File: src/rtl/hack_loader_pkg.sv
// Shared definitions for the Hack boot loader: FSM state encoding, default
// frame sync byte and the length-field bounds helper.
package hack_loader_pkg;

    typedef enum logic [3:0] {
        ST_SYNC_WAIT = 4'd0,
        ST_LEN_H     = 4'd1,
        ST_LEN_L     = 4'd2,
        ST_DATA_H    = 4'd3,
        ST_DATA_L    = 4'd4,
        ST_WRITE     = 4'd5,
        ST_CSUM      = 4'd6,
        ST_RUN       = 4'd7,
        ST_ERROR     = 4'd8
    } state_t;

    localparam logic [7:0] SYNC_DEFAULT = 8'hA5;

    // Frame layout on the wire: SYNC, LEN_H, LEN_L, N x (DATA_H, DATA_L), CSUM.
    localparam int LEN_W = 16;

    // A length is usable when it names at least one word and fits the ROM.
    function automatic logic len_ok(input logic [LEN_W-1:0] n, input int addr_w);
        logic [LEN_W:0] depth;
        depth = (LEN_W+1)'(1) << addr_w;
        return (n != '0) && ({1'b0, n} <= depth);
    endfunction

endpackage

File: src/rtl/hack_rom_loader.sv
// Framed UART byte stream -> instruction ROM writes with XOR checksum; holds CPU in reset until valid.
// Registered outputs (rx_ready is a state decode); rx_ready drops only in the one-cycle WRITE state.
module hack_rom_loader
    import hack_loader_pkg::*;
#(
    parameter int         ADDR_W = 15,
    parameter logic [7:0] SYNC   = SYNC_DEFAULT
) (
    input  logic              clk,
    input  logic              rstn,
    input  logic [7:0]        rx_data,
    input  logic              rx_valid,
    output logic              rx_ready,
    output logic              rom_we,
    output logic [ADDR_W-1:0] rom_waddr,
    output logic [15:0]       rom_wdata,
    output logic              cpu_rstn,
    output logic              loaded,
    output logic              error
);

    state_t              state;
    state_t              next_state;
    logic [LEN_W-1:0]    len_q;
    logic [7:0]          hi_q;
    logic [7:0]          csum_q;
    logic [ADDR_W-1:0]   index_q;
    logic                accept;
    logic                last_word;
    logic                start;

    assign accept    = rx_valid && rx_ready;
    assign last_word = (LEN_W'(index_q) == len_q - LEN_W'(1));
    assign start     = (state == ST_SYNC_WAIT || state == ST_RUN || state == ST_ERROR)
                       && (next_state == ST_LEN_H);

    always_ff @(posedge clk) begin
        if (!rstn) begin
            state <= ST_SYNC_WAIT;
        end else begin
            state <= next_state;
        end
    end

    always_comb begin
        next_state = state;
        unique case (state)
            ST_SYNC_WAIT: if (accept && rx_data == SYNC) next_state = ST_LEN_H;
            ST_LEN_H:     if (accept) next_state = ST_LEN_L;
            ST_LEN_L: begin
                if (accept) begin
                    next_state = len_ok({len_q[15:8], rx_data}, ADDR_W) ? ST_DATA_H : ST_ERROR;
                end
            end
            ST_DATA_H:    if (accept) next_state = ST_DATA_L;
            ST_DATA_L:    if (accept) next_state = ST_WRITE;
            ST_WRITE:     next_state = last_word ? ST_CSUM : ST_DATA_H;
            ST_CSUM: begin
                if (accept) next_state = (rx_data == csum_q) ? ST_RUN : ST_ERROR;
            end
            ST_RUN, ST_ERROR: if (accept && rx_data == SYNC) next_state = ST_LEN_H;
            default:      next_state = ST_SYNC_WAIT;
        endcase
    end

    always_comb begin
        rx_ready = (state != ST_WRITE);
    end

    // Status outputs are registered from next_state so they line up with the state itself.
    always_ff @(posedge clk) begin
        if (!rstn) begin
            rom_we    <= 1'b0;
            rom_waddr <= '0;
            rom_wdata <= '0;
            cpu_rstn  <= 1'b0;
            loaded    <= 1'b0;
            error     <= 1'b0;
            len_q     <= '0;
            hi_q      <= '0;
            csum_q    <= '0;
            index_q   <= '0;
        end else begin
            rom_we   <= (next_state == ST_WRITE);
            cpu_rstn <= (next_state == ST_RUN);
            loaded   <= (next_state == ST_RUN);
            error    <= (next_state == ST_ERROR);

            if (start) begin
                csum_q  <= '0;
                index_q <= '0;
            end

            unique case (state)
                ST_LEN_H: if (accept) len_q[15:8] <= rx_data;
                ST_LEN_L: if (accept) len_q[7:0]  <= rx_data;
                ST_DATA_H: begin
                    if (accept) begin
                        hi_q   <= rx_data;
                        csum_q <= csum_q ^ rx_data;
                    end
                end
                ST_DATA_L: begin
                    if (accept) begin
                        csum_q    <= csum_q ^ rx_data;
                        rom_waddr <= index_q;
                        rom_wdata <= {hi_q, rx_data};
                    end
                end
                ST_WRITE: if (!last_word) index_q <= index_q + ADDR_W'(1);
                default: ;
            endcase
        end
    end

endmodule

File: config.mk
export PLATFORM = asap7
export DESIGN_NAME = hack_rom_loader
export DESIGN_NICKNAME = d
export VERILOG_FILES = /design/src/rtl/hack_loader_pkg.sv /design/src/rtl/hack_rom_loader.sv
export SDC_FILE = /design/constraint.sdc
export NUM_CORES = 1
export LEC_CHECK = 0
export BUFFER_PORTS_ARGS = -buffer_cell BUFx2_ASAP7_75t_R
export CAP_MARGIN = 20
export CORE_MARGIN = 1.5
export CORE_UTILIZATION = 58
export CORNER = WC
export CTS_BUF_LIST = BUFx8_ASAP7_75t_R
export DETAILED_ROUTE_END_ITERATION = 7
export GPL_ROUTABILITY_DRIVEN = 0
export GPL_TIMING_DRIVEN = 0
export PLACE_DENSITY = 0.77
export SLEW_MARGIN = 20
export SYNTH_ARGS = -nofsm -noshare
export SYNTH_HDL_FRONTEND = slang
export SYNTH_SLANG_ARGS = --single-unit
File: constraint.sdc
# times in ps, capacitances in fF
create_clock -name clk -period 1090 [get_ports clk]
set_clock_uncertainty 15 [all_clocks]
set_input_delay 54.5 -clock clk [delete_from_list [all_inputs] [get_ports clk]]
set_output_delay 54.5 -clock clk [all_outputs]
set_load 1 [all_outputs]
# After elaboration in Yosys (flattened, before gate mapping)
# Cells that the tools add are included.
# word_totals
reg_bits	85
inputBits	11
output_inout_bits	36
elab_cells	61
# classes
n_addsub	2
order_cmp	1
eq_ne	16
mux	16
bitwise	1
reduce_logical	14
# op_table
operator	count
2-to-1 mux 15 bit	3
2-to-1 mux 4 bit	8
case mux 4 bit (7 select lines)	1
equality test 4 x 3 -> 1 bit (second input constant)	6
2-to-1 mux 8 bit	3
equality test 15 x 16 -> 1 bit	1
<= comparator 16 bit (second input constant)	1
nonzero test 16 bit	1
subtractor 16 x 1 -> 16 bit (second input constant)	1
adder 15 x 1 -> 15 bit (second input constant)	1
equality test 4 x 1 -> 1 bit (second input constant)	2
equality test 4 x 2 -> 1 bit (second input constant)	2
equality test 4 bit (second input constant)	2
equality test 8 bit	1
equality test 8 bit (second input constant)	1
AND reduction 2 bit	4
XOR 8 bit	1
logical AND 1 bit	4
zero test 4 bit	1
inequality test 4 x 3 -> 1 bit (second input constant)	1
2-to-1 mux 3 bit	1
OR reduction 3 bit	1
logical OR 1 bit	2
OR reduction 2 bit	1

# Longest topological paths before layout
# Gate-level depths: netlist of run 1.
# depth
word_depth	10
ltp_mapped	10
ltp_nobuf	8

# Least setup slack after synthesis of run 1
# No wires, ideal clock.
# synth_path
path_type	register to register
from	register len_q[0]
to	register index_q[0]
setup_time_ps	27.3
arrival_ps	585.5
t_required_ps	1047.7
path_slack_ps	462.1
path_stages_with_launch	9
n_path_buf	1
cell_sequence	DFFHQNx1 > AND5x2 > AND5x1 > XNOR2x2 > OR5x1 > OR5x1 > AOI211x1 > AO32x1 > BUFx3
# synth_between
elab_chain_cells	9
# synth_rtl
item	line_no	source
from (decl)	hack_rom_loader.sv:24	logic [LEN_W-1:0] len_q;
from (signal assigned)	hack_rom_loader.sv:96	ST_LEN_L: if (accept) len_q[7:0] <= rx_data;
subtractor 16 x 1 -> 16 bit *	hack_rom_loader.sv:33	assign last_word = (LEN_W'(index_q) == len_q - LEN_W'(1));
equality test 15 x 16 -> 1 bit *	hack_rom_loader.sv:33	
2-to-1 mux 3 bit	hack_rom_loader.sv:57	ST_WRITE: next_state = last_word ? ST_CSUM : ST_DATA_H;
case mux 4 bit (7 select lines)	hack_rom_loader.sv:47	unique case (state)
equality test 4 x 1 -> 1 bit	hack_rom_loader.sv:35	&& (next_state == ST_LEN_H);
logical AND 1 bit	hack_rom_loader.sv:35	
2-to-1 mux 15 bit	hack_rom_loader.sv:89	if (start) begin
2-to-1 mux 15 bit	hack_rom_loader.sv:110	ST_WRITE: if (!last_word) index_q <= index_q + ADDR_W'(1);
2-to-1 mux 15 bit *	hack_rom_loader.sv:94	unique case (state)
to (signal assigned)	hack_rom_loader.sv:110	
to (decl)	hack_rom_loader.sv:27	logic [ADDR_W-1:0] index_q;
# Every way passes the cells marked *; elsewhere a longest branch is shown, timed or not.
# A chain may end at the register's enable or synchronous reset.

# Worst setup path after layout of run 1
# layout_path
from	register len_q[0]
to	register index_q[13]
# Same word-level chain as after synthesis.

==> flow_summary.json, run 1 <==
{
  "outcome": "finished clean",
  "cp_data_required_time_ps": 1136,
  "area.growth.synth_to_final_pct": 11.00,
  "cts_tree": "built",
  "wl_per_cell_um": 2.021,
  "cp_slowest_cell": "DFFHQNx1",
  "clock_latency_ps": 80,
  "avgSynthCellArea_um2": 0.1202,
  "finalSetupViolCount": 0,
  "maxCapViolCount": 0,
  "reg2reg_depth": 8,
  "pwr_density_cell_mw_per_mm2": 1672,
  "regToRegStartpoint": "len_q[0]",
  "num_rows": 40,
  "path_clk_slew_ps": 26,
  "crit_buf_inv": 1,
  "dieArea_um2": 197.9,
  "grt_use_m4_pct": 2.185,
  "crit_path_end_kind": "flop",
  "cts-resized-gates": 0,
  "finalCritPeriodShare_pct": 63.21,
  "dpl_worst_slack_ps": 409.5,
  "path_cells": "AND5x2 -> AND5x1 -> XNOR2x2 -> OR5x1 -> OR5x1 -> AOI211x1 -> BUFx6f -> AO21x2",
  "cts_sinks": 84,
  "hold_end": "csum_q[6]",
  "grt_pass1_wl_um": 2340,
  "hp-class": "in2reg",
  "globalRouteOverflowTotal": 0,
  "cp-start-kind": "flop",
  "rsz0062_at_grt": "no",
  "clockBufferDepth": 2,
  "numCtsBuffers": 9,
  "syn_area_um2": 71.05,
  "drc_errors": 0,
  "power_w": 0.0001319,
  "synth_async_sr_flop_share_pct": 0,
  "ys.flop_type": "DFFHQNx1",
  "drive_above_1_share_pct": 47.46,
  "startpoint": "len_q[0]",
  "critPathMaxStageDelay_ps": 120,
  "io-pin-count": 47,
  "diodes": 0,
  "synthCells": 591,
  "postCtsSetupBuffers": 0,
  "place_hpwl_um": 1103,
  "leakage_nw": 1249,
  "dr_wl_m3_um": 741,
  "routed_wl_um": 1473,
  "whs_ps": 43.18,
  "start_util_pct": 59.72,
  "postCtsHoldBufs": 0,
  "nets": 655,
  "globalRouteTotalUtil_pct": 9.206,
  "setup_tns_ps": 0,
  "cts-root-buf": "BUFx8",
  "yosysTopAreaCell": "DFFHQNx1",
  "period_needed_ps": 689.0,
  "die_w_um": 14.07,
  "hold_viol": 0,
  "crit-reg2reg-capture": "index_q[13]",
  "peakVddDrop_mv": 0.9253,
  "cpMostUsedCell": "OR5x1",
  "slew-limit-headroom_pct": 62.77,
  "grtUsagem2_pct": 20.92,
  "h-tree-depth": 3,
  "firstDrtPassIters": 4,
  "synth.distinct_cells": 30,
  "postRouteAntennaNets": 0,
  "synth_nets": 602,
  "yosysSeqAreaShare_pct": 34.48,
  "arrival_ps": 735,
  "wl_m4_um": 146,
  "die_h_um": 14.07,
  "crit_type": "reg2reg",
  "first_iter_violations": 115,
  "setup_ws_ps": 401.0,
  "critical_path.top_delay_family": "simple AND/OR/NAND/NOR gates",
  "wl_m2_um": 547,
  "grt_pass1_vias": 4835,
  "grt_max_degree": 15,
  "io_buffer_count": 42,
  "worst_pin_slew_ps": 119.1,
  "fmax_mhz": 1451,
  "core_area_um2": 119.0,
  "synthTopCellsByArea": "DFFHQNx1 (34%), OA211x2 (9.7%), BUFx2 (9.1%)",
  "busiest_layer": "M2",
  "min-delay-start": "rx_data[6]",
  "ys_warn_count": 1,
  "synth_seq_cells": 84,
  "num_vias": 5357,
  "hold_depth": 3,
  "final_max_slew_viol_count": 0,
  "viasPerCell": 7.348,
  "m3_usage_pct": 18.87,
  "netlist.area_leader.share_pct": 34.48,
  "path_max_fanout": 10,
  "r2r_slack_ps": 401
}
cells in the final DEF, fill, tap and decap left out, drive strengths merged:
| master | netlist | final |
|---|---|---|
| AND2 | 17 | 17 |
| AND3 | 23 | 23 |
| AND4 | 29 | 29 |
| AND5 | 8 | 8 |
| AO21 | 33 | 33 |
| AO221 | 4 | 4 |
| AO32 | 7 | 7 |
| AOI211 | 2 | 2 |
| BUF | 97 | 149 |
| CKINVDC | 0 | 1 |
| DFFHQN | 84 | 84 |
| INV | 71 | 76 |
| MAJ | 1 | 1 |
| NAND2 | 38 | 38 |
| NAND3 | 3 | 3 |
| NOR2 | 16 | 16 |
| NOR3 | 2 | 2 |
| OA21 | 30 | 30 |
| OA211 | 59 | 59 |
| OAI21 | 5 | 5 |
| OR2 | 14 | 14 |
| OR3 | 12 | 12 |
| OR4 | 4 | 4 |
| OR5 | 6 | 6 |
| XNOR2 | 16 | 16 |
| XOR2 | 10 | 10 |
flip-flops by register name, summed over array words and instances, names as in the netlist:
register,flops
loaded,1
hi_q,8
len_q,16
index_q,15
rom_wdata,16
state,4
rom_waddr,15
csum_q,8
rom_we,1
through the flow:
stage	instance area [um^2]	util (%)	instances
floorplan	71.05	-	591
global placement	76.44	64.25	713
detailed placement	76.44	64.25	713
CTS	78.86	66.29	729
global route	78.86	66.29	729
finish	78.86	66.29	729
cell families (layout without fill, tap and decap cells):
kind of cell             after synthesis  count (layout)  share of synthesized area, %
XOR/XNOR                              26              26                         5.951
buffers and inverters                168             226                         14.65
AND/OR/NAND/NOR                      172             172                         23.19
AO/OA/AOI/OAI                        140             140                         21.55
adder cells (fa/ha/maj)                1               1                        0.1847
flip-flops                            84              84                         34.48
layout make-up:
type | instances | area (um^2)
Clock buffer | 10 | 1.750
Tap cell | 80 | 2.333
Multi-Input combinational cell | 339 | 36.14
Clock inverter | 6 | 0.6707
Inverter | 71 | 3.106
Timing Repair Buffer | 42 | 3.062
Fill cell | 645 | 40.11
Buffer | 97 | 7.305
Sequential cell | 84 | 24.49
report_power, final:
group | internal, W | switching, W | total, W
Combinational | 0.00000191 | 0.00000355 | 0.00000646
Clock | 0.0000262 | 0.0000271 | 0.0000534
Sequential | 0.0000718 | 0.0000000250 | 0.0000721
Total | 0.000100 | 0.0000307 | 0.000132
cell usage after synthesis (5+ instances only):
library cell and number:
AND3x1 23, OA211x2 59, AO32x1 7, NAND2x1 38, AO21x1 23, XNOR2x2 12
AO21x2 10, BUFx2 89, OAI21x1 5, OR3x1 12, OR2x2 14, DFFHQNx1 84
INVx1 71, AND2x2 17, NOR2x1 16, OA21x2 30, XOR2x2 10, AND5x1 7
AND4x1 29, BUFx3 6, OR5x1 6
worst max path at each step:
stage                              to  slack [ps]  cells past startpoint
after floorplan            index_q[0]         462                      8
after global placement     index_q[1]         413                      8
after detailed placement   index_q[8]         409                      8
after CTS                 index_q[13]         408                      8
after global routing      index_q[13]         387                      8
final                     index_q[13]         401                      8
routing by layer:
layer	share of wire (%)	up-vias
M7	0	-
M6	0	0
M5	2.5	0
M4	9.9	58
M3	50	336
M2	37	2881
M1	-	2082
worst min-delay path: cells and delay by family:
family,cells,cell delay (ps)
buffers and inverters,1,38
AO/OA/AOI/OAI,1,34
AND/OR/NAND/NOR,1,29
Power figures use the tool's default switching activity.
==> inputs of run 2 (changes only) <==
--- a/config.mk
+++ b/config.mk
@@ -8,7 +8,7 @@
 export BUFFER_PORTS_ARGS = -buffer_cell BUFx2_ASAP7_75t_R
 export CAP_MARGIN = 20
 export CORE_MARGIN = 1.5
-export CORE_UTILIZATION = 58
+export CORE_UTILIZATION = 56
 export CORNER = WC
 export CTS_BUF_LIST = BUFx8_ASAP7_75t_R
 export DETAILED_ROUTE_END_ITERATION = 7
==> constraint.sdc (replaced) <==
# times in ps, capacitances in fF
create_clock -name clk -period 600 [get_ports clk]
set_clock_uncertainty 15 [all_clocks]
set_input_delay 30 -clock clk [delete_from_list [all_inputs] [get_ports clk]]
set_output_delay 30 -clock clk [all_outputs]
set_load 1 [all_outputs]
==> run 2 against run 1 <==
  * The flow now finishes with violations (setup timing)
  * Global-route usage about the same
  * Via count rose by 1.9%
  * Register-to-register slack got worse by 420 ps
  * Flip-flop and latch count unchanged
  * Sequential share of layout area decreased by 0.73 points
  * Largest power group unchanged
==> flow_summary.json, run 2 (same netlist as run 1, synthesis figures left out) <==
{
  "numCtsBuffers": 9,
  "grt_pass1_wl_um": 2481,
  "period_needed_ps": 623.4,
  "nFillCells": 663,
  "setup_ws_ps": -23.44,
  "grt_pass1_vias": 5057,
  "cts-root-buf": "BUFx8",
  "cts_sinks": 84,
  "grt_max_degree": 17,
  "critical_path.top_delay_family": "simple AND/OR/NAND/NOR gates",
  "crit_path_end_kind": "flop",
  "die_w_um": 14.26,
  "internal_power_w": 0.0001802,
  "layout_common_cells": "BUFx2 (145), DFFHQNx1 (84), INVx1 (71), OA211x2 (59), NAND2x1 (38)",
  "slew-limit-headroom_pct": 67.56,
  "core_area_um2": 124.3,
  "clock_latency_ps": 80,
  "globalRouteOverflowTotal": 0,
  "num_rows": 41,
  "outcome": "finished with violations",
  "io_buffer_count": 42,
  "clockBufferDepth": 2,
  "setup_tns_ps": -248.6,
  "globalRouteTotalUtil_pct": 9.157,
  "crit_buf_inv": 2,
  "die_h_um": 14.26,
  "path_cells": "AND3x1 -> AND5x2 -> XNOR2x2 -> OR5x1 -> OR5x1 -> AOI211x1 -> BUFx6f -> BUFx12f -> AO21x2",
  "cpMostUsedCell": "OR5x1",
  "drc_errors": 0,
  "wl_per_cell_um": 2.063,
  "p_sw_share_pct": 24.81,
  "fin_util_pct": 64.95,
  "clock_power_share_pct": 41.1,
  "cp-start-kind": "flop",
  "drive_above_1_share_pct": 49.02,
  "p_sw_w": 0.00005989,
  "placedCellCount": 715,
  "hold_viol": 0,
  "firstDrtPassIters": 3,
  "top_regs": "len_q: 16 flops, rom_wdata: 16 flops",
  "whs_ps": 13.76,
  "first_iter_violations": 135,
  "routed_wl_um": 1537,
  "rsz0062_at_grt": "yes",
  "fmax_mhz": 1604,
  "postRouteAntennaNets": 0,
  "num_vias": 5461,
  "pwr_density_cell_mw_per_mm2": 2989,
  "h-tree-depth": 3,
  "final_max_slew_viol_count": 0,
  "io-pin-count": 47,
  "finalSetupViolCount": 15,
  "viasPerCell": 7.330,
  "place_hpwl_um": 1098,
  "diodes": 0,
  "dieArea_um2": 203.4,
  "final_common_cell": "BUFx2",
  "seq_power_share_pct": 54.1,
  "finalCritPeriodShare_pct": 103.9,
  "cp_data_required_time_ps": 646,
  "violations": "setup timing",
  "instances_no_fill": 745,
  "crit_type": "reg2reg",
  "nets": 669,
  "path_clk_slew_ps": 28,
  "dpl_worst_slack_ps": -77.55,
  "hp-class": "in2reg",
  "cp_slowest_cell": "DFFHQNx1",
  "arrival_ps": 669,
  "start_util_pct": 57.14,
  "peakVddDrop_mv": 2.955,
  "area.growth.synth_to_final_pct": 13.67,
  "worst_pin_slew_ps": 103.8,
  "path_max_fanout": 10,
  "critPathMaxStageDelay_ps": 113,
  "comb_power_share_pct": 4.8,
  "leakage_nw": 1277,
  "maxCapViolCount": 0,
  "cts_tree": "built"
}
[run 2: changes by cell type in the layout (fill, tap and decap cells not counted), sizes merged]
cell,previous run,this run
BUF,149,162
CKINVDC,1,2
[run 2: cell type report]
cell class / instances / area (um^2) / area share, %
Tap cell: 82 / 2.391 / 2.961
Clock buffer: 9 / 1.575 / 1.950
Timing Repair Buffer: 61 / 4.666 / 5.777
Sequential cell: 84 / 24.49 / 30.33
Multi-Input combinational cell: 339 / 36.49 / 45.19
Inverter: 71 / 3.106 / 3.845
Clock inverter: 7 / 1.108 / 1.372
Buffer: 92 / 6.926 / 8.576
[run 2: power groups by stage]
stage / Combinational, W / Clock (W) / Sequential (W)
global route: 0.0000120 / 0.000104 / 0.000131
global placement: 0.0000107 / 0 / 0.000135
CTS: 0.0000114 / 0.0000997 / 0.000131
finish: 0.0000115 / 0.0000992 / 0.000131
floorplan: 0.00000772 / 0 / 0.000135
detailed placement: 0.0000109 / 0 / 0.000135
[run 2: worst paths after layout]
check / slack [ps] / from / end / cells past startpoint
worst max register to register: -23 / len_q[11] / index_q[1] / 9
worst max-delay path: -23 / len_q[11] / index_q[1] / 9
worst min-delay path: 14 / rx_data[6] / csum_q[6] / 3
worst min register to register: 108 / csum_q[2] / csum_q[2] / 2
[run 2: timing repair]
action                                  in CTS  in global routing
setup buffers                               14                  5
endpoints found under the setup margin      15                 15
gates resized for setup                      3                  1
hold buffers                                 0                  0
pin swaps                                    8                  5
[run 2: metrics by stage]
step                instance area (um^2)  total power, W
finish                             80.76       0.0002414
global route                       80.76       0.0002464
global placement                   76.50       0.0001462
floorplan                          71.05       0.0001432
CTS                                80.37       0.0002418
detailed placement                 76.50       0.0001463
[run 2: metal layers]
layer | part of all wire [%] | routed length (um) | GRT usage [%]
M7 | 0 | 0 | 0
M6 | 0 | 0 | 0
M3 | 51 | 777 | 19.11
M4 | 9.4 | 144 | 2.910
M2 | 38 | 583 | 20.24
M5 | 2.1 | 32 | 2.046
[run 2: worst register-to-register path, stage by stage, from the launching register on]
cell and delay, ps:
DFFHQNx1 113, AND3x1 55, AND5x2 62, XNOR2x2 54, OR5x1 85, OR5x1 89
AOI211x1 34, BUFx6f 37, BUFx12f 29, AO21x2 31
==> inputs of run 3 (changes only) <==
--- a/config.mk
+++ b/config.mk
@@ -5,16 +5,16 @@
 export SDC_FILE = /design/constraint.sdc
 export NUM_CORES = 1
 export LEC_CHECK = 0
-export BUFFER_PORTS_ARGS = -buffer_cell BUFx2_ASAP7_75t_R
 export CAP_MARGIN = 20
 export CORE_MARGIN = 1.5
-export CORE_UTILIZATION = 56
+export CORE_UTILIZATION = 58
 export CORNER = WC
 export CTS_BUF_LIST = BUFx8_ASAP7_75t_R
 export DETAILED_ROUTE_END_ITERATION = 7
+export DONT_BUFFER_PORTS = 1
 export GPL_ROUTABILITY_DRIVEN = 0
 export GPL_TIMING_DRIVEN = 0
-export PLACE_DENSITY = 0.77
+export PLACE_DENSITY = 0.79
 export SLEW_MARGIN = 20
 export SYNTH_ARGS = -nofsm -noshare
 export SYNTH_HDL_FRONTEND = slang
==> run 3 against run 2 <==
  * The flow still finishes with violations (setup timing)
  * Register-to-register slack better by 13 ps
  * Flip-flop and latch count unchanged
  * Utilization up 0.89 points
  * Global-route usage up 0.34 points
==> flow_summary.json, run 3 (same netlist as run 1, synthesis figures left out) <==
{
  "outcome": "finished with violations",
  "violations": "setup timing",
  "numCtsBuffers": 9,
  "grt_pass1_wl_um": 2404,
  "core_area_um2": 119.0,
  "path_clk_slew_ps": 28,
  "postRouteAntennaNets": 0,
  "die_w_um": 14.07,
  "place_hpwl_um": 1088,
  "die_h_um": 14.07,
  "num_vias": 5291,
  "nets": 634,
  "firstDrtPassIters": 4,
  "maxCapViolCount": 0,
  "area.growth.synth_to_final_pct": 10.26,
  "critPathMaxStageDelay_ps": 93,
  "drc_errors": 0,
  "finalSetupViolCount": 10,
  "period_needed_ps": 610.1,
  "dieArea_um2": 197.9,
  "num_rows": 40,
  "peakVddDrop_mv": 2.524,
  "pwr_density_cell_mw_per_mm2": 3080,
  "clock_latency_ps": 79,
  "regArea_um2": 24.49,
  "rsz0062_at_grt": "yes",
  "crit_path_end_kind": "flop",
  "multi_input_area_um2": 36.57,
  "globalRouteTotalUtil_pct": 9.500,
  "finalInstanceArea_um2": 78.34,
  "drive_above_1_share_pct": 46.50,
  "placed_area_um2": 73.38,
  "cts-root-buf": "BUFx8",
  "final_max_slew_viol_count": 0,
  "cp_slowest_cell": "DFFHQNx1",
  "instances_no_fill": 708,
  "path_max_fanout": 7,
  "hold_viol": 0,
  "crit_type": "reg2reg",
  "grt_pass1_vias": 4787,
  "setup_tns_ps": -93.09,
  "start_util_pct": 59.72,
  "worst_pin_slew_ps": 106.9,
  "wl_per_cell_um": 2.191,
  "viasPerCell": 7.473,
  "io-pin-count": 47,
  "fin_util_pct": 65.85,
  "slew-limit-headroom_pct": 66.60,
  "final_common_cell": "BUFx2",
  "globalRouteOverflowTotal": 0,
  "arrival_ps": 655,
  "cts_sinks": 84,
  "io_buffer_count": 0,
  "path_cells": "AND5x2 -> AND5x2 -> XNOR2x2 -> OR5x1 -> OR5x1 -> AOI211x1 -> BUFx6f -> BUFx6f -> AO21x2",
  "cts_tree": "built",
  "cp_data_required_time_ps": 645,
  "diodes": 0,
  "setup_ws_ps": -10.09,
  "cp-start-kind": "flop",
  "fmax_mhz": 1639,
  "leakage_nw": 1205,
  "nFillCells": 603,
  "hp-class": "in2reg",
  "placedCellCount": 671,
  "grt_max_degree": 16,
  "top_regs": "len_q: 16 flops, rom_wdata: 16 flops",
  "clockBufferDepth": 2,
  "routed_wl_um": 1551,
  "layout_common_cells": "BUFx2 (110), DFFHQNx1 (84), INVx1 (71), OA211x2 (59), NAND2x1 (37)",
  "finalCritPeriodShare_pct": 101.7,
  "h-tree-depth": 3,
  "first_iter_violations": 121
}
==> run 3: layer usage <==
metal	global-route usage, %	wire [um]	part of all wire, %	up-vias
M1	-	-	-	2038
M2	20.49	557	36	2851
M3	20.45	799	52	359
M4	3.367	164	11	43
M5	1.626	29	1.9	0
M6	0	0	0	0
M7	0	0	0	-
==> run 3: report_power, final <==
part	total, W	internal (W)	switching [W]
Clock	0.0000996	0.0000486	0.0000509
Sequential	0.000131	0.000130	0.0000000366
Combinational	0.0000111	0.00000391	0.00000619
==> run 3: critical path, delay by kind of cell, from the launching register on <==
kind	cells	cell delay, ps
AOI/OAI and AO/OA	2	61
and+or+nand+nor	4	298
DFF	1	93
xor gates and xnor gates	1	54
buffers and inverters	2	66
==> run 3: per-stage QoR <==
step	hold slack, ps	power [W]	setup slack [ps]
after global routing	3.526	0.0002468	-19.44
after detailed placement	52.82	0.0001447	-76.77
after CTS	3.330	0.0002418	0.5213
after floorplan	50.56	0.0001432	-19.59
after global placement	51.82	0.0001447	-70.16
final	4.299	0.0002413	-10.09
==> run 3: final timing paths <==
check / start / end / slack (ps) / cells past startpoint
max: len_q[0] / index_q[7] / -10 / 9
min: rx_data[6] / csum_q[6] / 4 / 3
max reg2reg: len_q[0] / index_q[7] / -10 / 9
min reg2reg: csum_q[2] / csum_q[2] / 108 / 2
==> run 3: area by class of cell <==
cell class	instances	share of cell area, %
Multi-Input combinational cell	339	46.68
Sequential cell	84	31.27
Buffer	93	9.101
Inverter	71	3.964
Tap cell	80	2.978
Timing Repair Buffer	25	2.550
Clock buffer	10	2.233
Clock inverter	6	1.228
==> run 3: repair_timing <==
action	CTS	global route
hold buffers	4	0
endpoints found under the setup margin	15	14
endpoints found under the hold margin	15	0
setup buffers	12	8
gates resized for setup	3	5
pin swaps	9	5
gates cloned	0	1
